This design was run with a modified .lib file in place of the original IHP SG13G2 PDK's. Gate delays, capacitances and power were changed (see the excerpt below), so these are not the results of the original IHP SG13G2. The PDK's .lef, .gds and wire RC files are unchanged.

[src/rtl/mem_port_arbiter.sv]
// Two-port arbiter for a single synchronous memory port (1-cycle read latency) with bus locking.
// Define ARB_ROUND_ROBIN_EN for round-robin tie-break; otherwise port 0 has fixed priority.
module mem_port_arbiter #(
   parameter int AW           = 32,
   parameter int LOCK_TIMEOUT = 16
) (
   input  logic          clk,
   input  logic          rst,
   input  logic          m0_req,
   input  logic          m0_wen,
   input  logic [AW-1:0] m0_addr,
   input  logic [31:0]   m0_wdata,
   input  logic [1:0]    m0_size,
   input  logic          m0_lock,
   output logic          m0_gnt,
   output logic          m0_rvalid,
   output logic [31:0]   m0_rdata,
   input  logic          m1_req,
   input  logic          m1_wen,
   input  logic [AW-1:0] m1_addr,
   input  logic [31:0]   m1_wdata,
   input  logic [1:0]    m1_size,
   input  logic          m1_lock,
   output logic          m1_gnt,
   output logic          m1_rvalid,
   output logic [31:0]   m1_rdata,
   output logic          mem_en,
   output logic          mem_wen,
   output logic [AW-1:0] mem_addr,
   output logic [31:0]   mem_wdata,
   output logic [1:0]    mem_size,
   input  logic [31:0]   mem_rdata,
   output logic          busy,
   output logic          lock_err
);
   localparam int CW = $clog2(LOCK_TIMEOUT + 1);

   typedef enum logic [1:0] {IDLE, RD_WAIT, LOCKED} state_t;

   state_t          state_q, state_d;
   logic            lock_q, lock_d;
   logic            owner_q, owner_d;
   logic [CW-1:0]   cnt_q, cnt_d;
   logic            lock_err_q, lock_err_d;
   logic [31:0]     rdata_q;
   logic            gnt0, gnt1, g_lock;
`ifdef ARB_ROUND_ROBIN_EN
   logic [1:0]      last_grant_q;
`endif

   // Grant selection: open arbitration in IDLE, owner-only while locked, none while a read returns.
   always_comb begin
      gnt0 = 1'b0;
      gnt1 = 1'b0;
      unique case (state_q)
         IDLE: begin
`ifdef ARB_ROUND_ROBIN_EN
            if (m0_req && m1_req) begin
               gnt1 = last_grant_q[0];
               gnt0 = ~last_grant_q[0];
            end else begin
               gnt0 = m0_req;
               gnt1 = m1_req;
            end
`else
            gnt0 = m0_req;
            gnt1 = m1_req & ~m0_req;
`endif
         end
         LOCKED: begin
            gnt0 = m0_req & ~owner_q;
            gnt1 = m1_req & owner_q;
         end
         default: ;
      endcase
      if (rst) begin
         gnt0 = 1'b0;
         gnt1 = 1'b0;
      end
   end

   always_comb begin
      mem_en    = gnt0 | gnt1;
      mem_wen   = 1'b0;
      mem_addr  = '0;
      mem_wdata = '0;
      mem_size  = '0;
      g_lock    = 1'b0;
      if (gnt0) begin
         mem_wen   = m0_wen;
         mem_addr  = m0_addr;
         mem_wdata = m0_wdata;
         mem_size  = m0_size;
         g_lock    = m0_lock;
      end else if (gnt1) begin
         mem_wen   = m1_wen;
         mem_addr  = m1_addr;
         mem_wdata = m1_wdata;
         mem_size  = m1_size;
         g_lock    = m1_lock;
      end
   end

   always_comb begin
      state_d    = state_q;
      lock_d     = lock_q;
      owner_d    = owner_q;
      cnt_d      = '0;
      lock_err_d = lock_err_q;
      unique case (state_q)
         IDLE: begin
            if (mem_en) begin
               owner_d = gnt1;
               lock_d  = g_lock;
               if (!mem_wen)    state_d = RD_WAIT;
               else if (g_lock) state_d = LOCKED;
            end
         end
         RD_WAIT: state_d = lock_q ? LOCKED : IDLE;
         LOCKED: begin
            if (mem_en) begin
               lock_d = g_lock;
               if (!mem_wen)     state_d = RD_WAIT;
               else if (!g_lock) state_d = IDLE;
            end else begin
               // Silent owner: count idle locked cycles and force release at the limit.
               cnt_d = cnt_q + 1'b1;
               if (cnt_d == CW'(LOCK_TIMEOUT)) begin
                  state_d    = IDLE;
                  lock_d     = 1'b0;
                  lock_err_d = 1'b1;
                  cnt_d      = '0;
               end
            end
         end
         default: state_d = IDLE;
      endcase
   end

   always_ff @(posedge clk or posedge rst) begin
      if (rst) begin
         state_q    <= IDLE;
         lock_q     <= 1'b0;
         owner_q    <= 1'b0;
         cnt_q      <= '0;
         lock_err_q <= 1'b0;
         rdata_q    <= '0;
      end else begin
         state_q    <= state_d;
         lock_q     <= lock_d;
         owner_q    <= owner_d;
         cnt_q      <= cnt_d;
         lock_err_q <= lock_err_d;
         if (state_q == RD_WAIT) rdata_q <= mem_rdata;
      end
   end

`ifdef ARB_ROUND_ROBIN_EN
   always_ff @(posedge clk or posedge rst) begin
      if (rst)         last_grant_q <= 2'b00;
      else if (mem_en) last_grant_q <= {gnt1, gnt0};
   end
`endif

   // Read data is presented in the return cycle and held afterwards until the next read completes.
   always_comb begin
      m0_gnt    = gnt0;
      m1_gnt    = gnt1;
      m0_rvalid = (state_q == RD_WAIT) & ~owner_q;
      m1_rvalid = (state_q == RD_WAIT) & owner_q;
      m0_rdata  = (state_q == RD_WAIT) ? mem_rdata : rdata_q;
      m1_rdata  = m0_rdata;
      busy      = (state_q != IDLE) | lock_q;
      lock_err  = lock_err_q;
   end

endmodule
[config.mk]
export PLATFORM = ihp-sg13g2
export DESIGN_NAME = mem_port_arbiter
export DESIGN_NICKNAME = d
export VERILOG_FILES = /design/src/rtl/mem_port_arbiter.sv
export SDC_FILE = /design/constraint.sdc
export NUM_CORES = 1
export LEC_CHECK = 0
export BUFFER_PORTS_ARGS = -buffer_cell sg13g2_buf_2
export CAP_MARGIN = 30
export CORE_MARGIN = 17
export CORE_UTILIZATION = 25
export CTS_CLUSTER_DIAMETER = 120
export DETAILED_ROUTE_END_ITERATION = 6
export LIB_FILES = /design/modified/sg13g2_stdcell_typ_1p20V_25C.lib
export PLACE_DENSITY_LB_ADDON = 0.2
export SYNTH_ARGS = -nofsm -noshare
export SYNTH_HDL_FRONTEND = slang
export SYNTH_SLANG_ARGS = --single-unit
[constraint.sdc]
create_clock -name clk -period 2.8 [get_ports clk]
set_clock_uncertainty 0.2 [all_clocks]
set_input_delay 0.14 -clock clk [delete_from_list [all_inputs] [get_ports clk]]
set_output_delay 0.14 -clock clk [all_outputs]
set_load 0.005 [all_outputs]
[ihp-sg13g2_excerpts/config.mk]
# Excerpt of ihp-sg13g2/config.mk
# A value set with ?= is a default, which the design's own settings replace.
export DONT_USE_CELLS += \
sg13g2_lgcp_1 \
sg13g2_sighold \
sg13g2_slgcp_1 \
sg13g2_dfrbp_2
export IO_PLACER_V ?= Metal2
export IO_PLACER_H ?= Metal3
export CORE_MARGIN ?= 17.5
export PLACE_DENSITY ?= 0.65
export MIN_ROUTING_LAYER    ?= Metal2
export MAX_ROUTING_LAYER    ?= Metal5
[ihp-sg13g2_excerpts/tech.lef]
# Excerpt of ihp-sg13g2/lef/sg13g2_tech.lef
LAYER Metal2
  TYPE ROUTING ;
  DIRECTION VERTICAL ;
  PITCH 0.48 ;
  WIDTH 0.20 ;
END Metal2
LAYER Metal3
  TYPE ROUTING ;
  DIRECTION HORIZONTAL ;
  PITCH 0.42 ;
  WIDTH 0.20 ;
END Metal3
LAYER Metal4
  TYPE ROUTING ;
  DIRECTION VERTICAL ;
  PITCH 0.48 ;
  WIDTH 0.20 ;
END Metal4
LAYER Metal5
  TYPE ROUTING ;
  DIRECTION HORIZONTAL ;
  PITCH 0.42 ;
  WIDTH 0.20 ;
END Metal5
# Excerpt of ihp-sg13g2/lef/sg13g2_stdcell.lef
SITE CoreSite
  CLASS CORE ;
  SIZE 0.48 BY 3.78 ;
END CoreSite
[ihp-sg13g2_excerpts/setRC.tcl]
# Excerpt of ihp-sg13g2/setRC.tcl
# kohm/um and pF/um, for estimates until the routed wires are extracted.
set_layer_rc -layer Metal2 -resistance 2.53519E-03 -capacitance 1.69121E-04
set_layer_rc -layer Metal3 -resistance 1.54329E-03 -capacitance 1.82832E-04
set_layer_rc -layer Metal4 -resistance 6.31424E-04 -capacitance 1.66454E-04
set_layer_rc -layer Metal5 -resistance 6.84051E-04 -capacitance 8.57431E-05
set_wire_rc -signal -resistance 2.07259E-03 -capacitance 1.73072E-04
set_wire_rc -clock -resistance 2.48603E-03 -capacitance 1.44812E-04
[ihp-sg13g2_excerpts/modified/cells.lib]
/* modified .lib: these are not the original PDK's values */
/* An excerpt, not the whole library; the values are the modified ones that the flow read. Cells:
   for some kinds of gate, the type with the most total area after synthesis. It also covers part of
   the worst setup path after layout. Delay tables are given for some arcs of that path, cut to the
   rows and columns near its slews and loads. Where several tables fit an arc's edges, the slowest
   sets its delay; tables that set no delay on this path are left out. Further tables are examples,
   with their first few index points only. Other cells, attributes and tables are omitted. */
/* /design/modified/sg13g2_stdcell_typ_1p20V_25C.lib (modified) */
library (sg13g2_stdcell_typ_1p20V_25C) {
  delay_model : table_lookup;
  capacitive_load_unit (1,pf);
  leakage_power_unit : "1pW";
  time_unit : "1ns";
  voltage_unit : "1V";
  nom_voltage : 1.2;
  power_lut_template (POWER_7x7ds1) {
    variable_1 : input_transition_time;
    variable_2 : total_output_net_capacitance;
  }
  lu_table_template (TIMING_DELAY_7x7ds1) {
    variable_1 : input_net_transition;
    variable_2 : total_output_net_capacitance;
  }
  power_lut_template (passive_POWER_7x1ds1) {
    variable_1 : input_transition_time;
  }
  cell (sg13g2_a22oi_1) {
    area : 10.8486;
    cell_leakage_power : 256.9;
    pin (Y) {
      direction : "output";
      function : "!((A1*A2)+(B1*B2))";
      timing () {
        related_pin : "A2";
        timing_sense : negative_unate;
        timing_type : combinational;
        when : "(A1 * B1)";
        cell_fall (TIMING_DELAY_7x7ds1) {
          index_1 ("0.0186, 0.0966");
          index_2 ("0.001, 0.0234");
          values ( \
            "0.0590264, 0.174889", \
            "0.0958567, 0.220434" \
          );
        }
      }
      internal_power () {
        related_pin : "B2";
        rise_power (POWER_7x7ds1) {
          index_1 ("0.0186, 0.0966");
          index_2 ("0.001, 0.0234, 0.039");
          values ( \
            "0.00149299, 0.00163397, 0.00162717", \
            "0.00134021, 0.00150351, 0.00153837" \
          );
        }
      }
    }
    pin (A1) {
      direction : "input";
      capacitance : 0.00263807;
    }
    pin (A2) {
      direction : "input";
      capacitance : 0.00263134;
    }
    pin (B1) {
      direction : "input";
      capacitance : 0.00258219;
    }
    pin (B2) {
      direction : "input";
      capacitance : 0.00256308;
    }
  }
  cell (sg13g2_and2_1) {
    area : 9.072;
    pin (X) {
      direction : "output";
      function : "(A*B)";
      timing () {
        related_pin : "B";
        timing_sense : positive_unate;
        timing_type : combinational;
        cell_rise (TIMING_DELAY_7x7ds1) {
          index_1 ("0.0186, 0.0966, 0.174");
          index_2 ("0.001, 0.0234");
          values ( \
            "0.103462, 0.203972", \
            "0.148602, 0.250264", \
            "0.179376, 0.282787" \
          );
        }
      }
    }
    pin (A) {
      direction : "input";
      capacitance : 0.0019832;
    }
    pin (B) {
      direction : "input";
      capacitance : 0.00197817;
    }
  }
  cell (sg13g2_and4_1) {
    area : 14.5152;
    cell_leakage_power : 202.039;
    pin (X) {
      direction : "output";
      function : "(A*B*C*D)";
    }
    pin (A) {
      direction : "input";
      capacitance : 0.00184842;
    }
    pin (B) {
      direction : "input";
      capacitance : 0.00194672;
    }
    pin (C) {
      direction : "input";
      capacitance : 0.00194313;
    }
    pin (D) {
      direction : "input";
      capacitance : 0.00194934;
    }
  }
  cell (sg13g2_buf_1) {
    area : 7.2576;
    cell_leakage_power : 243.801;
    pin (X) {
      direction : "output";
      function : "A";
    }
    pin (A) {
      direction : "input";
      capacitance : 0.00212759;
    }
  }
  cell (sg13g2_dfrbpq_1) {
    area : 48.9888;
    cell_leakage_power : 1015.93;
    pin (Q) {
      direction : "output";
      function : "IQ";
      timing () {
        related_pin : "CLK";
        timing_sense : non_unate;
        timing_type : rising_edge;
        cell_fall (TIMING_DELAY_7x7ds1) {
          index_1 ("0.0186, 0.0966");
          index_2 ("0.001, 0.0234, 0.039, 0.0648");
          values ( \
            "0.148114, 0.200753, 0.233982, 0.288825", \
            "0.184218, 0.236979, 0.270339, 0.325153" \
          );
        }
      }
    }
    pin (CLK) {
      direction : "input";
      capacitance : 0.0026312;
      internal_power () {
        rise_power (passive_POWER_7x1ds1) {
          index_1 ("0.0186, 0.0966");
          values ( \
            "0.0086165, 0.00831519" \
          );
        }
      }
    }
    pin (D) {
      direction : "input";
      capacitance : 0.00134864;
    }
    pin (RESET_B) {
      direction : "input";
      capacitance : 0.00483233;
    }
    ff (IQ,IQN) {
      clear : "RESET_B'";
      clocked_on : "CLK";
      next_state : "D";
    }
  }
  cell (sg13g2_dlygate4sd3_1) {
    area : 16.3296;
    pin (X) {
      direction : "output";
      function : "A";
      timing () {
        related_pin : "A";
        timing_sense : positive_unate;
        timing_type : combinational;
        cell_rise (TIMING_DELAY_7x7ds1) {
          index_1 ("0.0186, 0.0966");
          index_2 ("0.001, 0.0234");
          values ( \
            "0.296744, 0.363741", \
            "0.331675, 0.398705" \
          );
        }
      }
    }
    pin (A) {
      direction : "input";
      capacitance : 0.00141165;
    }
  }
  cell (sg13g2_inv_1) {
    area : 5.4432;
    cell_leakage_power : 96.3949;
    pin (Y) {
      direction : "output";
      function : "!(A)";
      timing () {
        related_pin : "A";
        timing_sense : negative_unate;
        timing_type : combinational;
        cell_rise (TIMING_DELAY_7x7ds1) {
          index_1 ("0.0186, 0.0966, 0.174");
          index_2 ("0.001, 0.0234");
          values ( \
            "0.0207703, 0.0857459", \
            "0.0402317, 0.128653", \
            "0.0499539, 0.16264" \
          );
        }
      }
    }
    pin (A) {
      direction : "input";
      capacitance : 0.00200722;
    }
  }
  cell (sg13g2_mux2_1) {
    area : 18.144;
    cell_leakage_power : 448.337;
    pin (X) {
      direction : "output";
      function : "(!S*A0)+(S*A1)";
      timing () {
        related_pin : "A0";
        timing_sense : positive_unate;
        timing_type : combinational;
        cell_rise (TIMING_DELAY_7x7ds1) {
          index_1 ("0.0186, 0.0966, 0.174");
          index_2 ("0.001, 0.0234");
          values ( \
            "0.0816506, 0.154637", \
            "0.118354, 0.191684", \
            "0.14333, 0.217583" \
          );
        }
      }
      internal_power () {
        related_pin : "S";
        rise_power (POWER_7x7ds1) {
          index_1 ("0.0186, 0.0966, 0.174");
          index_2 ("0.001, 0.0234, 0.039");
          values ( \
            "0.0058999, 0.00614729, 0.00616517", \
            "0.00584053, 0.00607537, 0.00611333", \
            "0.00582025, 0.00600907, 0.00604911" \
          );
        }
      }
    }
    pin (A0) {
      direction : "input";
      capacitance : 0.002002;
    }
    pin (A1) {
      direction : "input";
      capacitance : 0.00207692;
    }
    pin (S) {
      direction : "input";
      capacitance : 0.00363622;
    }
  }
  cell (sg13g2_nand2_1) {
    area : 7.2576;
    cell_leakage_power : 184.428;
    pin (Y) {
      direction : "output";
      function : "!(A*B)";
      timing () {
        related_pin : "A";
        timing_sense : negative_unate;
        timing_type : combinational;
        cell_rise (TIMING_DELAY_7x7ds1) {
          index_1 ("0.0186, 0.0966");
          index_2 ("0.001, 0.0234");
          values ( \
            "0.0347585, 0.132896", \
            "0.0668696, 0.198155" \
          );
        }
      }
    }
    pin (A) {
      direction : "input";
      capacitance : 0.0031168;
    }
    pin (B) {
      direction : "input";
      capacitance : 0.00321637;
    }
  }
  cell (sg13g2_nor2_1) {
    area : 7.2576;
    cell_leakage_power : 223.893;
    pin (Y) {
      direction : "output";
      function : "!(A+B)";
    }
    pin (A) {
      direction : "input";
      capacitance : 0.00255417;
    }
    pin (B) {
      direction : "input";
      capacitance : 0.00245201;
    }
  }
  cell (sg13g2_nor2_2) {
    area : 10.8864;
    pin (Y) {
      direction : "output";
      function : "!(A+B)";
      timing () {
        related_pin : "A";
        timing_sense : negative_unate;
        timing_type : combinational;
        cell_rise (TIMING_DELAY_7x7ds1) {
          index_1 ("0.0186, 0.0966");
          index_2 ("0.001, 0.0234");
          values ( \
            "0.0634253, 0.170987", \
            "0.100992, 0.220406" \
          );
        }
      }
    }
    pin (A) {
      direction : "input";
      capacitance : 0.00487479;
    }
    pin (B) {
      direction : "input";
      capacitance : 0.00470763;
    }
  }
  cell (sg13g2_o21ai_1) {
    area : 9.072;
    cell_leakage_power : 219.087;
    pin (Y) {
      direction : "output";
      function : "!((A1+A2)*B1)";
      timing () {
        related_pin : "A2";
        timing_sense : negative_unate;
        timing_type : combinational;
        cell_rise (TIMING_DELAY_7x7ds1) {
          index_1 ("0.0186, 0.0966");
          index_2 ("0.001, 0.0234");
          values ( \
            "0.0526354, 0.194728", \
            "0.0791077, 0.226793" \
          );
        }
      }
    }
    pin (A1) {
      direction : "input";
      capacitance : 0.00333783;
    }
    pin (A2) {
      direction : "input";
      capacitance : 0.00330719;
    }
    pin (B1) {
      direction : "input";
      capacitance : 0.00317753;
    }
  }
  cell (sg13g2_or2_1) {
    area : 9.072;
    cell_leakage_power : 211.407;
    pin (X) {
      direction : "output";
      function : "(A+B)";
      timing () {
        related_pin : "A";
        timing_sense : positive_unate;
        timing_type : combinational;
        cell_rise (TIMING_DELAY_7x7ds1) {
          index_1 ("0.0186, 0.0966, 0.174");
          index_2 ("0.001, 0.0234, 0.039");
          values ( \
            "0.081168, 0.176171, 0.238715", \
            "0.134684, 0.23044, 0.29306", \
            "0.169196, 0.266204, 0.328765" \
          );
        }
      }
    }
    pin (A) {
      direction : "input";
      capacitance : 0.00185156;
    }
    pin (B) {
      direction : "input";
      capacitance : 0.00172284;
    }
  }
  cell (sg13g2_xor2_1) {
    area : 14.5152;
    cell_leakage_power : 401.053;
    pin (X) {
      direction : "output";
      function : "(A^B)";
      timing () {
        related_pin : "A";
        timing_sense : non_unate;
        timing_type : combinational;
        cell_rise (TIMING_DELAY_7x7ds1) {
          index_1 ("0.0186, 0.0966, 0.174");
          index_2 ("0.001, 0.0234, 0.039");
          values ( \
            "0.0505045, 0.163974, 0.241688", \
            "0.0751121, 0.19244, 0.270407", \
            "0.090171, 0.216402, 0.295022" \
          );
        }
      }
    }
    pin (A) {
      direction : "input";
      capacitance : 0.00413659;
    }
    pin (B) {
      direction : "input";
      capacitance : 0.00369764;
    }
  }
}
Results with the modified .lib:
[The excerpt's cells in the synthesized netlist]
Cells by type
  dfrbpq_1: number 42, total area 2057.5 sq um
  a22oi_1: number 68, total area 737.7 sq um
  mux2_1: number 33, total area 598.8 sq um
  inv_1: number 71, total area 386.5 sq um
  buf_1: number 43, total area 312.1 sq um
  nor2_1: number 8, total area 58.1 sq um
  nand2_1: number 5, total area 36.3 sq um
  and4_1: number 2, total area 29.0 sq um
  xor2_1: number 2, total area 29.0 sq um
  and2_1: number 3, total area 27.2 sq um
  nor2_2: number 2, total area 21.8 sq um
  o21ai_1: number 2, total area 18.1 sq um
  or2_1: number 2, total area 18.1 sq um
  other types (12): number 24, total area 266.7 sq um
  all cells: number 307, total area 4596.9 sq um

[Worst setup path after layout, arc by arc]
With extracted wires. A load is pins plus wire; the timer also models wire resistance, so a delay can differ from the table's value at that load.
Start of the path
  kind: register -> register
  clock arrival at the launching flip-flop: 0.1863 ns
Arcs
  dfrbpq_1: arc CLK->Q, transitions rise->fall, wire delay to the input 0.0000 ns, slew at the input 0.0358 ns, output load 0.0240 pF, arc delay 0.2099 ns, arrival at the output 0.3962 ns
  nor2_2: arc A->Y, transitions fall->rise, wire delay to the input 0.0002 ns, slew at the input 0.0762 ns, output load 0.0065 pF, arc delay 0.1198 ns, arrival at the output 0.5162 ns
  and3_1: arc C->X, transitions rise->rise, wire delay to the input 0.0000 ns, slew at the input 0.0783 ns, output load 0.0350 pF, arc delay 0.3410 ns, arrival at the output 0.8573 ns
  buf_1: arc A->X, transitions rise->rise, wire delay to the input 0.0008 ns, slew at the input 0.2218 ns, output load 0.0183 pF, arc delay 0.1418 ns, arrival at the output 0.9998 ns
  and2_1: arc B->X, transitions rise->rise, wire delay to the input 0.0002 ns, slew at the input 0.0730 ns, output load 0.0134 pF, arc delay 0.1908 ns, arrival at the output 1.1908 ns
  a22oi_1: arc A2->Y, transitions rise->fall, wire delay to the input 0.0001 ns, slew at the input 0.0958 ns, output load 0.0023 pF, arc delay 0.1028 ns, arrival at the output 1.2938 ns
  dlygate4sd3_1: arc A->X, transitions fall->fall, wire delay to the input 0.0000 ns, slew at the input 0.0587 ns, output load 0.0052 pF, arc delay 0.3403 ns, arrival at the output 1.6341 ns
  o21ai_1: arc A2->Y, transitions fall->rise, wire delay to the input 0.0001 ns, slew at the input 0.0369 ns, output load 0.0026 pF, arc delay 0.0692 ns, arrival at the output 1.7034 ns
  dlygate4sd3_1: arc A->X, transitions rise->rise, wire delay to the input 0.0000 ns, slew at the input 0.0585 ns, output load 0.0022 pF, arc delay 0.3180 ns, arrival at the output 2.0214 ns
At the end point
  arrival time: 2.0214 ns
  data required time: 2.6846 ns
  setup slack: 0.6632 ns

Results with the modified .lib:
==> flow_metrics.tcl <==
set metrics [dict create \
    grt_max_degree 9 \
    rows 35 \
    crit_end "state_q[1]" \
    grt_first_pass_wirelength_um 25960 \
    drt_first_pass_iters 4 \
    startpoint_type "register" \
    slew_headroom 0.8072 \
    metal2_usage 0.1854 \
    port_buffers 309 \
    finalPower_mw 2.148 \
    antenna_found_initial 0 \
    place_ws_ns 0.9762 \
    finalNetCount 813 \
    slew_viol_final 0 \
    post_cts_resized 0 \
    wl_per_cell_um 28.38 \
    cts_tree "done" \
    maxCapViolCount 0 \
    die_w_um 169.6 \
    critPathMaxFanout 7 \
    avgSynthCellArea_um2 14.98 \
    dieArea_mm2 0.02878 \
    fmax_mhz 468.0 \
    multiInputGateArea_mm2 0.001756 \
    crit_path_cell_trace "nor2_2, and3_1, buf_1, and2_1, a22oi_1, dlygate4sd3_1, o21ai_1, dlygate4sd3_1" \
    required_ns 2.68 \
    syn_inst 307 \
    path_depth 8 \
    critPathSlowestCell "and3_1" \
    busiest_layer "Metal2" \
    antenna_cells 0 \
    p_per_area_mw_per_mm2 268.9 \
    ioPinCount 310 \
    hpwl_um 15310 \
    p_seq_frac 0.446 \
    drt_iter0_drc 146 \
    rr_worst_depth 8 \
    worst_slew_pin_slew_ns 0.4834 \
    tap_cells 0 \
    cpLargestDelayFamily "buffers and inverters" \
    period_needed_ns 2.137 \
    comb_power_share 0.445 \
    cts_buffers 9 \
    clkSinkCount 42 \
    nFillCells 1100 \
    critPathKind "register to register" \
    synth_flop_cell "dfrbpq_1" \
    place_inst 595 \
    syn_to_final_growth_pct 73.65 \
    r2r_setup_slack_ns 0.66 \
    root_buffer "buf_4" \
    detail-route-antenna-nets 0 \
    timing.rr.end "state_q[1]" \
    netSwitchingFraction 0.3311 \
    slowest_delay_ns 0.34 \
    worstSetupStartpoint "state_q[0]" \
    track_usage 0.08209 \
    clk_latency_ns 0.19 \
    ys_seq_area_frac 0.4476 \
    ys_seq_elements 42 \
    grt_use_metal4 0 \
    rsz0062_at_grt "no" \
    fin_setup_tns_ns 0 \
    clock_power_share 0.109 \
    cp-end-kind "register" \
    use_metal3 0.1465 \
    peakVddDrop_mv 3.065 \
    htreeDepth 3 \
    status "finished, final reports clean" \
    hold_class "primary input to register" \
    setup_viol 0 \
    syn_area_mm2 0.004600 \
    fin_cells 645 \
    wl_um 18300 \
    clk_pin_slew_ns 0.04 \
    vias 3197 \
    setup_slack_ns 0.6632 \
    grt_overflow 0 \
    viasPerCell 4.957 \
    arrival_ns 2.02 \
    coreArea_mm2 0.01791 \
    drc 0 \
    gp_congestion 0.6428 \
    timing.rr.start "state_q[0]" \
    syn_nets 479 \
    die_y_um 169.6 \
    hold_viol_final 0 \
    cp_common_cell "dlygate4sd3_1" \
    yosys_warnings 1 \
    fanout_violations 0 \
    p_int_mw 1.435 \
    regArea_mm2 0.002058 \
    finalCritPeriodShare 0.7632 \
    power_leakage_nw 1477 \
    yosysUniqueCellTypes 25 \
    power_switching_mw 0.7110 \
    grt_pass1_vias 3496 \
    layout-drive-gt1-share 0.5116 \
    clock_path_buffers 2 \
    hold-worst-slack_ns 0.04847 \
    start_util 0.2568 \
    path_buf_inv 3 \
]
[per-stage QoR]
| stage | util | instance area [um2] |
|---|---|---|
| after floorplan | - | 4600 |
| after global placement | 0.4037 | 7230 |
| after detailed placement | 0.4037 | 7230 |
| after CTS | 0.4460 | 7987 |
| after global routing | 0.4460 | 7987 |
| final | 0.4460 | 7987 |
[power by group through the flow]
stage / Clock [mW] / Combinational (mW) / Sequential [mW]
after global routing: 0.269 / 1.07 / 0.973
after CTS: 0.242 / 0.958 / 0.958
after global placement: 0 / 0.917 / 0.959
final: 0.234 / 0.956 / 0.958
after detailed placement: 0 / 0.923 / 0.966
after floorplan: 0 / 0.454 / 0.949
[per-layer routing]
layer / wire length, um / vias to the layer above
Metal1: - / 1706
Metal2: 8780 / 1451
Metal3: 9271 / 40
Metal4: 252 / 0
Metal5: 0 / -
[layout make-up]
cell class                 instances  share of cell area
clock buffer                      15             0.02317
inverter                          71             0.04839
multi-input combinational        142              0.2199
sequential                        42              0.2576
timing repair buffer             375              0.4509
[state kept, by name, indices dropped and copies added, names as in the netlist]
register and count:
lock_err 1, state_q 2, lock_q 1, owner_q 1, cnt_q 5, rdata_q 32
[placed cells by master (no fill, tap or decap), drive strengths merged]
master         n
and4           2
and3           1
or2            2
dfrbpq        42
and2           3
a221oi         1
a22oi         68
xor2           2
xnor2          1
nand3          1
nor2          10
a21o           3
nand2b         2
nand4          1
mux2          33
nor2b          2
o21ai          2
dlygate4sd3   35
nor3           2
nand2          6
buf          355
inv           71
[cell usage after synthesis, drive strengths merged (2+ instances only)]
library cell	instances	area [um2]
o21ai	2	18.14
a22oi	68	737.7
dfrbpq	42	2058
nand2	6	47.17
and2	3	27.22
inv	71	386.5
a21o	3	38.10
nor2	10	79.83
or2	2	18.14
mux2	33	598.8
nor2b	2	18.14
xor2	2	29.03
and4	2	29.03
nand2b	2	18.14
buf	52	399.2
nor3	2	32.66
[worst reg2reg max path, stage by stage (launching register included)]
cell           delay [ns]
dfrbpq_1             0.21
nor2_2               0.12
and3_1               0.34
buf_1                0.14
and2_1               0.19
a22oi_1              0.10
dlygate4sd3_1        0.34
o21ai_1              0.07
dlygate4sd3_1        0.32
[how the worst min path moves through the flow]
stage	cells past startpoint	endpoint	slack (ns)	start
floorplan	1	lock_err	0.08	lock_err
global placement	1	lock_err	0.08	lock_err
detailed placement	1	lock_err	0.08	lock_err
CTS	4	lock_q	0.04	m1_lock
global route	4	lock_q	0.06	m1_lock
finish	4	lock_q	0.05	m1_lock
[cells by family (layout without fill, tap and decap cells)]
group,after synthesis,after routing,share of synthesized area
AOI/OAI and AO/OA,74,74,0.1759
and+or+nand+nor,32,32,0.06591
muxes,33,33,0.1303
DFF,42,42,0.4476
xor gates and xnor gates,3,3,0.009473
buffers and inverters,123,461,0.1709
[timing repair]
item | in CTS | in global routing
hold buffers | 35 | 0
hold endpoints to repair | 33 | 0
setup buffers | 0 | 0
(Power assumes the default switching activity.)
